`src/rtl/inst_fetch_unit.sv`:
```
`default_nettype none
// ============================================================================
//  Module      : inst_fetch_unit
//  Description : Instruction-fetch front end for simple_cpu decode.
//                Issues sequential word-aligned fetch requests to a
//                variable-latency, in-order instruction memory. Returned
//                words are buffered with their PCs in a prefetch FIFO and
//                handed to decode over valid/ready. A redirect flushes the
//                FIFO and marks still-in-flight responses for discard.
//  Revision    : 1.0  initial release
// ----------------------------------------------------------------------------
//  Optional feature macro: FETCH_ALIGN_CHECK_EN
//    defined   : adds output fetch_misalign. A misaligned redirect sets it
//                (sticky) and stops fetching until an aligned redirect or reset.
//    undefined : no fetch_misalign port; redirect_pc[1:0] is treated as 2'b00.
// ----------------------------------------------------------------------------
//  Ports
//    clk              in   clock, rising edge
//    rstn             in   synchronous reset, active HIGH (legacy name)
//    redirect_valid   in   taken branch / jump this cycle
//    redirect_pc      in   new fetch address
//    imem_req_valid   out  fetch request valid
//    imem_req_ready   in   memory accepts request
//    imem_req_addr    out  fetch byte address (word aligned)
//    imem_resp_valid  in   in-order response word valid (always accepted)
//    imem_resp_data   in   fetched instruction
//    inst_valid       out  FIFO head valid
//    inst_ready       in   decode consumes head
//    inst_data        out  instruction at FIFO head
//    inst_pc          out  PC of instruction at FIFO head
//    fetch_misalign   out  (FETCH_ALIGN_CHECK_EN only) sticky misalign flag
// ============================================================================
module inst_fetch_unit #(
  parameter int                    DATA_WIDTH = 32,
  parameter logic [DATA_WIDTH-1:0] RESET_PC   = DATA_WIDTH'(32'h0000_0000),
  parameter int                    FIFO_DEPTH = 4
) (
  input  logic                  clk,
  input  logic                  rstn,
  input  logic                  redirect_valid,
  input  logic [DATA_WIDTH-1:0] redirect_pc,
  output logic                  imem_req_valid,
  input  logic                  imem_req_ready,
  output logic [DATA_WIDTH-1:0] imem_req_addr,
  input  logic                  imem_resp_valid,
  input  logic [DATA_WIDTH-1:0] imem_resp_data,
  output logic                  inst_valid,
  input  logic                  inst_ready,
  output logic [DATA_WIDTH-1:0] inst_data,
  output logic [DATA_WIDTH-1:0] inst_pc
`ifdef FETCH_ALIGN_CHECK_EN
  ,
  output logic                  fetch_misalign
`endif
);

  localparam int AW = (FIFO_DEPTH > 1) ? $clog2(FIFO_DEPTH) : 1;
  localparam int CW = AW + 1;

  localparam logic [CW:0]           c_depth      = (CW+1)'(FIFO_DEPTH);
  localparam logic [DATA_WIDTH-1:0] c_pc_step    = DATA_WIDTH'(4);
  localparam logic [DATA_WIDTH-1:0] c_align_mask = DATA_WIDTH'(3);

  // Fetch address and in-flight PC queue (PCs of requests awaiting response)
  logic [DATA_WIDTH-1:0] r_fetch_pc;
  logic [DATA_WIDTH-1:0] r_fl_pc [FIFO_DEPTH];
  logic [AW-1:0]         r_fl_rd;
  logic [AW-1:0]         r_fl_wr;
  logic [CW-1:0]         r_outstanding;
  logic [CW-1:0]         r_drop;

  // Prefetch FIFO of {pc, inst}
  logic [DATA_WIDTH-1:0] r_fifo_pc   [FIFO_DEPTH];
  logic [DATA_WIDTH-1:0] r_fifo_inst [FIFO_DEPTH];
  logic [AW-1:0]         r_rd_ptr;
  logic [AW-1:0]         r_wr_ptr;
  logic [CW-1:0]         r_count;

  logic [DATA_WIDTH-1:0] w_redirect_target;
  logic                  w_inhibit;
  logic                  w_credit;
  logic                  w_fire;
  logic                  w_resp;
  logic                  w_push;
  logic                  w_pop;
  logic [CW-1:0]         w_outstanding_nxt;

`ifdef FETCH_ALIGN_CHECK_EN
  logic r_misalign;

  assign w_redirect_target = redirect_pc;
  assign w_inhibit         = r_misalign;
  assign fetch_misalign    = r_misalign;

  // Each redirect re-evaluates the flag, so only an aligned redirect clears it.
  always_ff @(posedge clk) begin
    if (rstn) begin
      r_misalign <= 1'b0;
    end else if (redirect_valid) begin
      r_misalign <= (redirect_pc[1:0] != 2'b00);
    end
  end
`else
  assign w_redirect_target = redirect_pc & ~c_align_mask;
  assign w_inhibit         = 1'b0;
`endif

  // Credit: a request is only issued if a FIFO slot is reserved for its
  // response, counting both buffered words and words still in flight.
  assign w_credit       = ({1'b0, r_outstanding} + {1'b0, r_count}) < c_depth;
  assign imem_req_valid = !rstn && !redirect_valid && !w_inhibit && w_credit;
  assign imem_req_addr  = r_fetch_pc;
  assign w_fire         = imem_req_valid && imem_req_ready;
  assign w_resp         = imem_resp_valid;

  // A response is kept only when no stale responses remain to be discarded
  // and no redirect is flushing the pipe this cycle.
  assign w_push = w_resp && (r_drop == '0) && !redirect_valid;
  assign w_pop  = inst_valid && inst_ready && !redirect_valid;

  assign inst_valid = (r_count != '0);
  assign inst_data  = r_fifo_inst[r_rd_ptr];
  assign inst_pc    = r_fifo_pc[r_rd_ptr];

  always_comb begin
    w_outstanding_nxt = r_outstanding;
    if (w_fire && !w_resp) begin
      w_outstanding_nxt = r_outstanding + 1'b1;
    end else if (!w_fire && w_resp && (r_outstanding != '0)) begin
      w_outstanding_nxt = r_outstanding - 1'b1;
    end
  end

  // Control state
  always_ff @(posedge clk) begin
    if (rstn) begin
      r_fetch_pc    <= RESET_PC;
      r_fl_rd       <= '0;
      r_fl_wr       <= '0;
      r_outstanding <= '0;
      r_drop        <= '0;
      r_rd_ptr      <= '0;
      r_wr_ptr      <= '0;
      r_count       <= '0;
    end else begin
      // In-flight queue tracks every request, kept or dropped, so it is
      // never flushed: stale entries retire as their responses arrive.
      if (w_fire) begin
        r_fl_wr    <= r_fl_wr + 1'b1;
        r_fetch_pc <= r_fetch_pc + c_pc_step;
      end
      if (w_resp) begin
        r_fl_rd <= r_fl_rd + 1'b1;
      end
      r_outstanding <= w_outstanding_nxt;

      if (redirect_valid) begin
        r_fetch_pc <= w_redirect_target;
        r_rd_ptr   <= '0;
        r_wr_ptr   <= '0;
        r_count    <= '0;
        // Everything still in flight is stale; a response landing in this
        // very cycle is already discarded, so it is not counted again.
        r_drop     <= w_resp ? (r_outstanding - 1'b1) : r_outstanding;
      end else begin
        if (w_resp && (r_drop != '0)) begin
          r_drop <= r_drop - 1'b1;
        end
        if (w_push) begin
          r_wr_ptr <= r_wr_ptr + 1'b1;
        end
        if (w_pop) begin
          r_rd_ptr <= r_rd_ptr + 1'b1;
        end
        if (w_push && !w_pop) begin
          r_count <= r_count + 1'b1;
        end else if (w_pop && !w_push) begin
          r_count <= r_count - 1'b1;
        end
      end
    end
  end

  // Storage arrays: contents are qualified by the pointers/counters above,
  // so they need no reset.
  always_ff @(posedge clk) begin
    if (w_fire) begin
      r_fl_pc[r_fl_wr] <= r_fetch_pc;
    end
    if (w_push) begin
      r_fifo_pc[r_wr_ptr]   <= r_fl_pc[r_fl_rd];
      r_fifo_inst[r_wr_ptr] <= imem_resp_data;
    end
  end

endmodule
`default_nettype wire

```
`config.mk`:
```
export PLATFORM = ihp-sg13g2
export DESIGN_NAME = inst_fetch_unit
export DESIGN_NICKNAME = d
export VERILOG_FILES = /design/src/rtl/inst_fetch_unit.sv
export SDC_FILE = /design/constraint.sdc
export NUM_CORES = 1
export LEC_CHECK = 0
export ABC_AREA = 1
export BUFFER_PORTS_ARGS = -buffer_cell sg13g2_buf_1
export CAP_MARGIN = 20
export CORE_MARGIN = 30
export CORE_UTILIZATION = 46
export DETAILED_ROUTE_END_ITERATION = 16
export GPL_ROUTABILITY_DRIVEN = 0
export PLACE_DENSITY = 0.69
export SLEW_MARGIN = 10
export SYNTH_ARGS = -nofsm -noshare
export SYNTH_HDL_FRONTEND = slang
export SYNTH_SLANG_ARGS = --single-unit
```
`constraint.sdc`:
```
create_clock -name clk -period 2.5 [get_ports clk]
set_clock_uncertainty 0.2 [all_clocks]
set_input_delay 0.25 -clock clk [delete_from_list [all_inputs] [get_ports clk]]
set_output_delay 0.25 -clock clk [all_outputs]
set_load 0.02 [all_outputs]
```
# Word-level counts from Yosys, hierarchy flattened

Memories as Yosys holds them, arrays and structs flattened. A register that Yosys moved wholly into a read port is not among the register bits.
Index checks and enable logic that the tools add are counted.

Output and inout port bits: 98
Memories: 3
RAM bits: 384
Logic and storage cells: 71
Bits of input ports: 70
Register bits after elaboration: 49

Memories:

| name        | words | width | rd ports | clocked after Yosys merged registers in | wr ports | RTL line | RTL |
|---|---|---|---|---|---|---|---|
| r_fifo_inst | 4     | 32    | 1        | 1                                       | 1        | 74       | `logic [DATA_WIDTH-1:0] r_fifo_inst [FIFO_DEPTH];` |
| r_fifo_pc   | 4     | 32    | 1        | 1                                       | 1        | 73       | `logic [DATA_WIDTH-1:0] r_fifo_pc [FIFO_DEPTH];` |
| r_fl_pc     | 4     | 32    | 1        | 1                                       | 1        | 66       | `logic [DATA_WIDTH-1:0] r_fl_pc [FIFO_DEPTH];` |

Reductions and logical operators: 28
Mux-type cells: 19
Add/sub/neg operators: 11
Magnitude comparators: 1

Operator list:

| cell                                                       | number |
|---|---|
| two-way mux 32 bit                                         | 2 |
| adder 32 x 3 -> 32 bit, second input constant              | 1 |
| two-way mux 3 bit                                          | 7 |
| logical AND 1 bit                                          | 13 |
| two-way mux 2 bit                                          | 6 |
| nonzero test 3 bit                                         | 3 |
| subtractor 3 x 1 -> 3 bit, second input constant           | 3 |
| adder 2 x 1 -> 2 bit, second input constant                | 4 |
| nonzero test 2 bit                                         | 4 |
| adder 3 x 1 -> 3 bit, second input constant                | 2 |
| zero test 1 bit                                            | 6 |
| adder 3 x 3 -> 4 bit                                       | 1 |
| less-than comparator 4 x 3 -> 1 bit, second input constant | 1 |
| two-way mux 1 bit                                          | 4 |
| zero test 3 bit                                            | 1 |
| OR reduction 2 bit                                         | 1 |

# Logic depth before layout (Yosys ltp)

Gate-level depths: netlist of run 1.

Word-level depth: 9
Mapped depth: 20
Mapped depth without buffers: 15

# Worst setup path after synthesis of run 1

No wires, ideal clock.

Path type: register to register
Start point: reg r_fetch_pc[4], in the netlist imem_req_addr[4]
End point: reg r_fetch_pc[31], in the netlist imem_req_addr[31]
Path buffers: 5
Arrival: 2.149 ns
Setup time: 0.124 ns
Data required time: 2.176 ns
Stages on the path, launching flop included: 20
Slack: 0.026 ns
Period minus slack after synthesis: 2.474 ns
Path through: dfrbpq_1 buf_8 nand3_1 nor3_2 nand4_1 buf_4 nor3_2 nand4_1 buf_4 nor3_2 nand4_1 buf_4 nor3_2 nand4_1 buf_4 nor3_2 nand3_1 nand2_2 nand3_1 a21oi_2

Word-level cells in the longest chain between the ends: 3

Ends and longest elaborated chain:

| item                   | RTL line | RTL |
|---|---|---|
| from (decl)            | 65       | `logic [DATA_WIDTH-1:0] r_fetch_pc;` |
| from (signal assigned) | 150      | `r_fetch_pc <= r_fetch_pc + c_pc_step;` |
| from (signal assigned) | 158      | `r_fetch_pc <= w_redirect_target;` |
| adder 32 x 3 -> 32 bit | 150      |  |
| two-way mux 32 bit     | 148      | `if (w_fire) begin` |
| two-way mux 32 bit     | 157      | `if (redirect_valid) begin` |

No other way between the ends. The select of a mux whose other input is x is not followed.
A chain may end at the register's enable or synchronous reset.

# Final worst setup path of run 1

Ends and elaborated chain as after synthesis.

==> results of run 1 <==
[power by group through the flow]
stage                     combinational [W]  clock [W]  sequential (W)
after floorplan                     0.00103          0          0.0101
after global placement              0.00151          0          0.0102
after detailed placement            0.00154          0          0.0102
after CTS                           0.00161    0.00555          0.0101
after global routing                0.00180    0.00578          0.0102
final                               0.00158    0.00549          0.0101
[layer usage]
metal	vias to the layer above	routed length (um)	share of wire, %
Metal5	-	17	0.024
Metal4	4	1350	1.9
Metal3	279	32500	46
Metal2	7189	36100	52
Metal1	8300	-	-
[critical path, cell delays in order, from the launching register on]
cell and delay (ns):
dfrbpq_1 0.18, nand3_1 0.14, nor3_2 0.13, nand4_1 0.17
nor3_2 0.12, nand4_1 0.16, nor3_2 0.11, nand4_1 0.11
buf_2 0.12, nor3_2 0.10, nand4_1 0.11, buf_2 0.13
nor3_2 0.15, nand3_1 0.17, nand2_2 0.05, nand3_1 0.09
a21oi_2 0.07
[registers in the layout (all words and copies together), names as in the netlist, named ones only]
name	count
r_fifo_inst	128
r_fifo_pc	120
r_fl_pc	120
imem_req_addr	30
r_count	3
r_drop	3
r_outstanding	3
r_fl_rd	2
r_fl_wr	2
r_rd_ptr	2
r_wr_ptr	2
[timing repair]
item	CTS	global route
setup buffers	0	10
hold endpoints to repair	160	0
resized for setup	0	7
hold buffers	64	0
endpoints found under the setup margin	0	8
[worst min-delay path by stage]
stage                             startpoint                  to  slack, ns  cells past startpoint
after floorplan               r_fl_pc[0][10]      r_fl_pc[0][10]       0.07                      2
after detailed placement  r_fifo_inst[1][29]  r_fifo_inst[1][29]       0.08                      2
after global routing         imem_resp_valid            register       0.02                      3
after global placement        r_fl_pc[0][31]      r_fl_pc[0][31]       0.08                      2
final                        imem_resp_valid            register       0.04                      3
after CTS                    imem_resp_valid            register      0.004                      3
[through the flow]
step	instance area (um2)	hold slack, ns	instances
2_1_floorplan	38200	0.0680	2459
3_3_place_gp	39500	0.0775	2649
3_5_place_dp	39500	0.0816	2649
4_1_cts	43300	0.00410	2779
5_1_grt	43400	0.0215	2789
6_report	43400	0.0377	2789
[cell type report]
type / instances / share of cell area (%)
repair buffers: 469 / 9.26
clock buffers: 66 / 6.44
tie cells: 423 / 7.07
inverters: 95 / 1.22
flip-flops and latches: 419 / 47.3
multi-input cells: 1317 / 28.8
[cell usage after synthesis (2+ instances only)]
library cell  count
a21o_1            2
a21oi_1         324
a221oi_1          4
a22oi_1         116
buf_1           198
buf_4             5
buf_8             2
dfrbpq_1        419
inv_1            89
inv_2             6
mux2_1          120
nand2_1         380
nand2_2           2
nand2b_1          5
nand3_1          31
nand4_1           5
nor2_1          125
nor3_1           11
nor3_2            5
o21ai_1         172
xnor2_1           7
[cells in the final DEF, fill, tap and decap left out, types with 2 or more instances in the layout]
cell type and count:
mux2_1 120, a21oi_1 323, inv_1 89, nand2b_1 5, nor3_2 5, buf_16 57, nand4_1 5, buf_2 17
dfrbpq_1 418, a22oi_1 116, buf_1 387, inv_2 6, dlygate4sd3_1 64, a21oi_2 2, nand2_2 4, a221oi_1 4
nor3_1 11, nor2_1 124, nand2_1 378, tielo 4, nand3_1 31, nor2_2 2, xnor2_1 7, tiehi 419
buf_8 9, o21ai_1 172, a21o_1 2
[kinds of logic after synthesis]
group / share of synthesized area, %
and+or+nand+nor: 12.3
xor gates and xnor gates: 0.331
buffers and inverters: 5.94
DFF: 58.5
other: 0.0414
AOI/OAI and AO/OA: 16.7
muxes: 6.20
==> flow_summary_export.csv, run 1 <==
group,metric,value,unit
synthesis,synth_warnings,1,
critical_path,r2r-end,"imem_req_addr[31]",
synthesis,syn_inst,2038,
critical_path,endpoint,"imem_req_addr[31]",
power,power,0.0172,W
timing,fmax,0.410,GHz
placement,port_buffers,161,
die,core,0.0760,mm2
global_route,grt_pass1_vias,16400,
power,p_comb_share,9.2,%
placement,hpwlAfterDp,53500,um
critical_path,required,2.52,ns
layout,layout-drive-gt1-share,3.76,%
layout,area.growth.synth_to_final,23.8,%
clocking,cts_buffers,62,
synthesis,synthFlopType,"dfrbpq_1",
power,p_seq_share,58.9,%
power,peakVddDrop,10.9,mV
critical_path,r2r_start,"imem_req_addr[4]",
clocking,cts_htree_levels,3,
synthesis,avgSynthCellArea,17.2,um2
placement,detailedPlace.worstSlack,0.0321,ns
global_route,grt_pass1_wl,109000,um
power,pwr-share-clk,31.9,%
synthesis,ys_seq_area_share,58.5,%
die,std_cell_rows,73,
clocking,clock-sinks,419,
die,die_area,0.113,mm2
timing,slew-limit-headroom,86.8,%
synthesis,ys_types,31,
power,switchingPower,0.00315,W
power,power.leakage,2290,nW
critical_path,critical_path.max_fanout,4,
detailed_routing,drc,0,
die,die_h,336,um
timing,tns,0,ns
critical_path,crit_path_start_kind,"register",
layout,multiInputGateArea,0.0125,mm2
timing,min_period,2.44,ns
critical_path,rrSetupSlack,0.06,ns
layout,fillers,4028,
global_route,metal3_usage,13.5,%
die,initial_core_util,46.2,%
clocking,clk_latency,0.35,ns
layout,nets,2857,
timing,worst_slew_pin_slew,0.331,ns
global_route,grt_max_degree,9,
clocking,cts_root_buf,"buf_8",
timing,finalSetupViolCount,0,
layout,fin_util,57.1,%
timing,drv_fanout,0,
global_route,busiest_layer,"Metal2",
detailed_routing,drt_iter0_drc,554,
synthesis,synth_area_leaders,"dfrbpq_1, a21oi_1, nand2_1, mux2_1, o21ai_1",
die,boundaryPins,168,
clocking,cts_tree,"done",
clocking,max-clock-path-buffers,3,
synthesis,synth-seq-cells,419,
timing,slew_viol_final,0,
synthesis,yosys.area.top_type_share,58.5,%
worst_hold_path,hp-class,"in -> reg",
die,fp.dieW,336,um
global_route,antenna_found_initial,0,
global_route,grt_use_total,7.94,%
detailed_routing,vias,15800,
power,intPower,0.0141,W
critical_path,worst_ep_arrival_time,2.47,ns
synthesis,synth_area,0.0351,mm2
critical_path,worstSetupEndpointType,"register",
synthesis,yosys.area.top_type,"dfrbpq_1",
power,power_switching_share,18.3,%
global_route,grt_remaining_overflow,0,
outcome,status,"completed",
critical_path,reg2reg_depth,16,
detailed_routing,via_per_inst,5.66,
layout,n_antenna_cell,0,
power,pwr_density_cell,396,mW/mm2
critical_path,startpoint,"imem_req_addr[4]",
critical_path,worstSetupPathType,"reg -> reg",
detailed_routing,finalWirelength,70000,um
timing,grt_setup_unrepaired,"true",
global_route,gr-usage-metal4,0.0337,%
die,tapCellCount,0,
detailed_routing,avgRoutedWirePerCell,25.1,um
timing,hold_viol_final,0,
layout,regArea,0.0205,mm2
detailed_routing,drt_pre_antenna_iters,4,
clocking,clk_pin_slew,0.03,ns
timing,setup_slack,0.0581,ns
global_route,metal2_usage,18.6,%
timing,finalCritPeriodShare,97.7,%
detailed_routing,antenna_left,0,
run,maxCapViolations,0,
No activity file was read; power rests on OpenSTA's default activity.
==> inputs of run 2 (changes only) <==
--- a/config.mk
+++ b/config.mk
@@ -8,11 +8,13 @@
 export ABC_AREA = 1
 export BUFFER_PORTS_ARGS = -buffer_cell sg13g2_buf_1
 export CAP_MARGIN = 20
+export CORE_ASPECT_RATIO = 2
 export CORE_MARGIN = 30
 export CORE_UTILIZATION = 46
 export DETAILED_ROUTE_END_ITERATION = 16
 export GPL_ROUTABILITY_DRIVEN = 0
 export PLACE_DENSITY = 0.69
+export SETUP_SLACK_MARGIN = 0.3
 export SLEW_MARGIN = 10
 export SYNTH_ARGS = -nofsm -noshare
 export SYNTH_HDL_FRONTEND = slang
==> flow_summary_export.csv, run 2 (synthesis results as in run 1) <==
group,metric,value,unit
timing,hold_viol_final,0,
timing,grt_setup_unrepaired,"true",
clocking,max-clock-path-buffers,3,
die,die_h,451,um
die,tapCellCount,0,
timing,whs,0.0781,ns
timing,drv_fanout,0,
global_route,grt_remaining_overflow,0,
clocking,clk_pin_slew,0.02,ns
timing,worst_slew_pin_slew,0.343,ns
global_route,grt_pass1_wl,112000,um
clocking,cts_root_buf,"buf_16",
clocking,clk_latency,0.28,ns
placement,detailedPlace.worstSlack,-0.0965,ns
layout,area.growth.synth_to_final,24.7,%
critical_path,worstSetupEndpointType,"register",
timing,finalCritPeriodShare,99.4,%
layout,multiInputGateArea,0.0125,mm2
die,core,0.0759,mm2
layout,fillers,4005,
global_route,antenna_found_initial,0,
die,boundaryPins,168,
critical_path,worstSetupPathType,"reg -> reg",
die,fp.dieW,255,um
detailed_routing,finalWirelength,71900,um
clocking,cts_tree,"done",
critical_path,critPathMaxStageDelay,0.20,ns
die,std_cell_rows,103,
worst_hold_path,hp-class,"in -> reg",
detailed_routing,via_per_inst,5.76,
layout,n_antenna_cell,0,
layout,nets,2866,
detailed_routing,avgRoutedWirePerCell,25.7,um
critical_path,cp_common_cell,"nor3_2",
global_route,grt_pass1_vias,16200,
placement,port_buffers,161,
layout,final_common_cell,"tiehi",
critical_path,crit_chain,"nand3_1 > nor3_2 > nand4_1 > nor3_2 > nand4_1 > buf_2 > nor3_2 > nand4_1 > nor3_2 > nand4_1 > buf_4 > nor3_2 > nand3_1 > nand2_2 > nand3_1 > a21oi_2",
outcome,status,"completed",
layout,biggestRegsByFlops,"r_fifo_inst (128), r_fifo_pc (120), r_fl_pc (120)",
clocking,cts_htree_levels,3,
die,initial_core_util,46.3,%
power,power,0.0175,W
critical_path,crit_path_start_kind,"register",
power,pwr_density_cell,401,mW/mm2
detailed_routing,metal2_length,40300,um
timing,slew_viol_final,0,
clocking,cts_buffers,62,
run,maxCapViolations,0,
detailed_routing,vias,16100,
layout,regArea,0.0205,mm2
timing,min_period,2.48,ns
timing,slew-limit-headroom,86.3,%
timing,setup_slack,0.0154,ns
timing,tns,0,ns
layout,layout_common_cells,"tiehi, dfrbpq_1, buf_1, nand2_1, a21oi_1",
die,die_area,0.115,mm2
global_route,grt_use_total,8.19,%
critical_path,required,2.46,ns
clocking,clock-sinks,419,
critical_path,crit_path_top_delay_cell,"nand4_1",
detailed_routing,drt_pre_antenna_iters,6,
power,power.leakage,2250,nW
power,peakVddDrop,20.1,mV
detailed_routing,drc,0,
detailed_routing,dr_wl_metal3,28500,um
timing,fmax,0.402,GHz
detailed_routing,antenna_left,0,
critical_path,critical_path.max_fanout,4,
detailed_routing,drt_iter0_drc,975,
layout,max_flop_register,"r_fifo_inst",
layout,fin_util,57.7,%
timing,finalSetupViolCount,0,
placement,hpwlAfterDp,55600,um
critical_path,worst_ep_arrival_time,2.45,ns
layout,largest_reg_flops,128,
global_route,grt_max_degree,9,
detailed_routing,metal4_length,3010,um
layout,layout-drive-gt1-share,4.47,%
[run 2: cell count changes in the layout (fill, tap and decap cells not counted), moves of 3 or more]
cell           previous run  this run
buf_16                   57        66
buf_2                    17        22
buf_8                     9         4
buf_4                     1         5
dlygate4sd3_1            64        60
dfrbpq_1                418       415
dfrbpq_2                  1         4
inv_1                    89        86
inv_2                     6         9
[run 2: what timing repair did]
action / 4_1_cts / 5_1_grt
endpoints found under the hold margin: 157 / 0
gates resized for setup: 7 / 14
setup buffers: 11 / 5
hold buffers: 60 / 0
setup endpoints to repair: 22 / 33
pin swaps: 12 / 13
[run 2: per-stage QoR]
step | area, um2 | instances
5_1_grt | 43800 | 2798
4_1_cts | 43700 | 2793
6_report | 43800 | 2798
2_1_floorplan | 38200 | 2459
3_3_place_gp | 39600 | 2656
3_5_place_dp | 39600 | 2656
[run 2: area by class of cell]
type                       instances  share of cell area [%]
multi-input combinational       1317                    28.5
sequential                       419                    46.9
clock buffer                      66                    6.84
tie                              423                    7.01
inverter                          95                    1.22
timing repair buffer             478                    9.49
[run 2: critical path, delay by kind of cell, from the launching register on]
family          cells  cell delay, ns
compound gates      1            0.07
buf+inv             2            0.23
flops               1            0.18
simple gates       13            1.67
[run 2: power by group]
| group | internal (W) | switching [W] |
|---|---|---|
| combinational | 0.000586 | 0.000995 |
| sequential | 0.00992 | 0.000227 |
| clock | 0.00383 | 0.00197 |
[run 2: metal layers]
| metal | part of all wire, % | up-vias | track usage, % |
|---|---|---|---|
| Metal1 | - | 8343 | - |
| Metal3 | 40 | 446 | 11.5 |
| Metal5 | 0.021 | - | 0 |
| Metal4 | 4.2 | 2 | 0.262 |
| Metal2 | 56 | 7324 | 22.1 |
[run 2: worst paths after layout]
kind	from	end	slack (ns)	cells past startpoint
worst max-delay path	imem_req_addr[3]	imem_req_addr[31]	0.02	16
worst min-delay path	redirect_pc[17]	imem_req_addr[17]	0.08	3
worst max register to register	imem_req_addr[3]	imem_req_addr[31]	0.02	16
worst min register to register	r_fl_pc[2][20]	r_fl_pc[2][20]	0.09	2
==> inputs of run 3 (changes only) <==
--- a/config.mk
+++ b/config.mk
@@ -10,10 +10,10 @@
 export CAP_MARGIN = 20
 export CORE_ASPECT_RATIO = 2
 export CORE_MARGIN = 30
-export CORE_UTILIZATION = 46
+export CORE_UTILIZATION = 53
 export DETAILED_ROUTE_END_ITERATION = 16
 export GPL_ROUTABILITY_DRIVEN = 0
-export PLACE_DENSITY = 0.69
+export PLACE_DENSITY = 0.78
 export SETUP_SLACK_MARGIN = 0.3
 export SLEW_MARGIN = 10
 export SYNTH_ARGS = -nofsm -noshare
==> flow_summary_export.csv, run 3 (synthesis results as in run 1) <==
group,metric,value,unit
outcome,status,"complete, but fails checks",
outcome,violations,"setup timing",
die,tapCellCount,0,
layout,final_cell_area,0.0438,mm2
clocking,clock-sinks,419,
placement,detailedPlace.worstSlack,-0.144,ns
die,boundaryPins,168,
die,die_h,424,um
timing,slew-limit-headroom,83.0,%
detailed_routing,antenna_left,0,
detailed_routing,via_per_inst,5.67,
clocking,cts_tree,"done",
critical_path,crit_path_start_kind,"register",
clocking,clk_latency,0.28,ns
detailed_routing,finalWirelength,70400,um
critical_path,critical_path.max_fanout,3,
detailed_routing,dr_wl_metal3,30200,um
global_route,antenna_found_initial,0,
placement,hpwlAfterDp,53700,um
die,fp.dieW,242,um
run,maxCapViolations,0,
detailed_routing,drt_iter0_drc,986,
detailed_routing,drt_pre_antenna_iters,4,
detailed_routing,vias,15900,
layout,nets,2873,
timing,grt_setup_unrepaired,"true",
timing,min_period,2.51,ns
timing,finalCritPeriodShare,100,%
layout,largest_reg_flops,128,
layout,area.growth.synth_to_final,24.7,%
power,power.leakage,1640,nW
layout,max_flop_register,"r_fifo_inst",
global_route,grt_max_degree,9,
placement,dpl_cell_area,0.0396,mm2
placement,port_buffers,161,
timing,worst_slew_pin_slew,0.425,ns
power,peakVddDrop,6.33,mV
timing,finalSetupViolCount,1,
detailed_routing,drc,0,
timing,slew_viol_final,0,
critical_path,required,2.45,ns
timing,hold_viol_final,0,
global_route,grt_use_total,9.02,%
clocking,max-clock-path-buffers,3,
critical_path,rrSetupSlack,-0.008,ns
clocking,cts_buffers,62,
die,die_area,0.103,mm2
timing,drv_fanout,0,
layout,n_antenna_cell,0,
critical_path,worst_ep_arrival_time,2.46,ns
die,initial_core_util,53.3,%
die,core,0.0658,mm2
global_route,grt_pass1_wl,109000,um
worst_hold_path,hp-class,"in -> reg",
clocking,cts_root_buf,"buf_16",
layout,layout_common_cells,"tiehi, dfrbpq_1, buf_1, nand2_1, a21oi_1",
global_route,grt_pass1_vias,16100,
timing,setup_slack,-0.00839,ns
layout,biggestRegsByFlops,"r_fifo_inst (128), r_fifo_pc (120), r_fl_pc (120)",
layout,layout-drive-gt1-share,4.56,%
detailed_routing,metal4_length,2800,um
die,std_cell_rows,96,
timing,fmax,0.399,GHz
detailed_routing,metal2_length,37400,um
critical_path,worstSetupEndpointType,"register",
clocking,clk_pin_slew,0.02,ns
layout,final_common_cell,"tiehi",
global_route,grt_remaining_overflow,0,
power,pwr_density_cell,401,mW/mm2
critical_path,worstSetupPathType,"reg -> reg",
clocking,cts_htree_levels,3,
detailed_routing,avgRoutedWirePerCell,25.1,um
-- run 3: cell count changes in the layout (fill, tap and decap cells not counted), sizes merged --
cell | previous run | this run
buf | 484 | 495
dlygate4sd3 | 60 | 56
-- run 3: critical path: stages (launching register included) --
cell and delay (ns):
dfrbpq_2 0.18, nand3_1 0.12, nor3_2 0.14, nand4_1 0.18, nor3_2 0.12, nand4_1 0.11, buf_4 0.11, nor3_2 0.08
nand4_1 0.18, buf_2 0.14, nor3_2 0.10, nand4_1 0.13, buf_1 0.11, nor3_2 0.10, buf_1 0.11, nand3_1 0.09
nand2_1 0.06, nand2_1 0.06, a21oi_1 0.06
-- run 3: worst paths after layout --
kind / startpoint / endpoint / cells past startpoint
hold / removal: redirect_pc[23] / imem_req_addr[23] / 3
setup / recovery: imem_req_addr[2] / imem_req_addr[29] / 18
hold reg to reg: r_fifo_inst[1][7] / r_fifo_inst[1][7] / 2
setup reg to reg: imem_req_addr[2] / imem_req_addr[29] / 18
-- run 3: where the power goes --
group	total [W]	internal, W	switching, W
sequential	0.0102	0.00992	0.000233
combinational	0.00158	0.000582	0.00100
clock	0.00579	0.00383	0.00196
total	0.0175	0.0143	0.00319
-- run 3: stage by stage --
step,util (%),std cells,hold WS [ns],TNS [ns],power [W]
final,66.5,2805,0.0253,-0.00839,0.0175
after floorplan,-,2459,0.0680,0,0.0112
after global routing,66.5,2805,0.0147,-0.870,0.0180
after CTS,66.3,2797,0.000337,0,0.0176
after detailed placement,60.2,2659,0.0811,-0.469,0.0118
after global placement,60.2,2659,0.0770,-0.0294,0.0117
-- run 3: area by class of cell --
class / count / area (um2)
multi-input combinational: 1317 / 12500
timing repair buffer: 485 / 4130
tie: 423 / 3070
clock buffer: 66 / 2990
inverter: 95 / 533
fill: 3159 / 22100
sequential: 419 / 20500
-- run 3: per-layer routing --
layer / share of wire, % / global-route usage [%]
Metal2: 53 / 23.0
Metal3: 43 / 13.8
Metal4: 4.0 / 0.262
Metal5: 0.074 / 0
-- run 3: repair_timing --
action                                  4_1_cts  5_1_grt
gates cloned                                  0        0
endpoints found under the hold margin       149        0
hold buffers                                 56        0
setup buffers                                16        8
endpoints found under the setup margin       12      118
pin swaps                                     6        3
resized for setup                             4       14
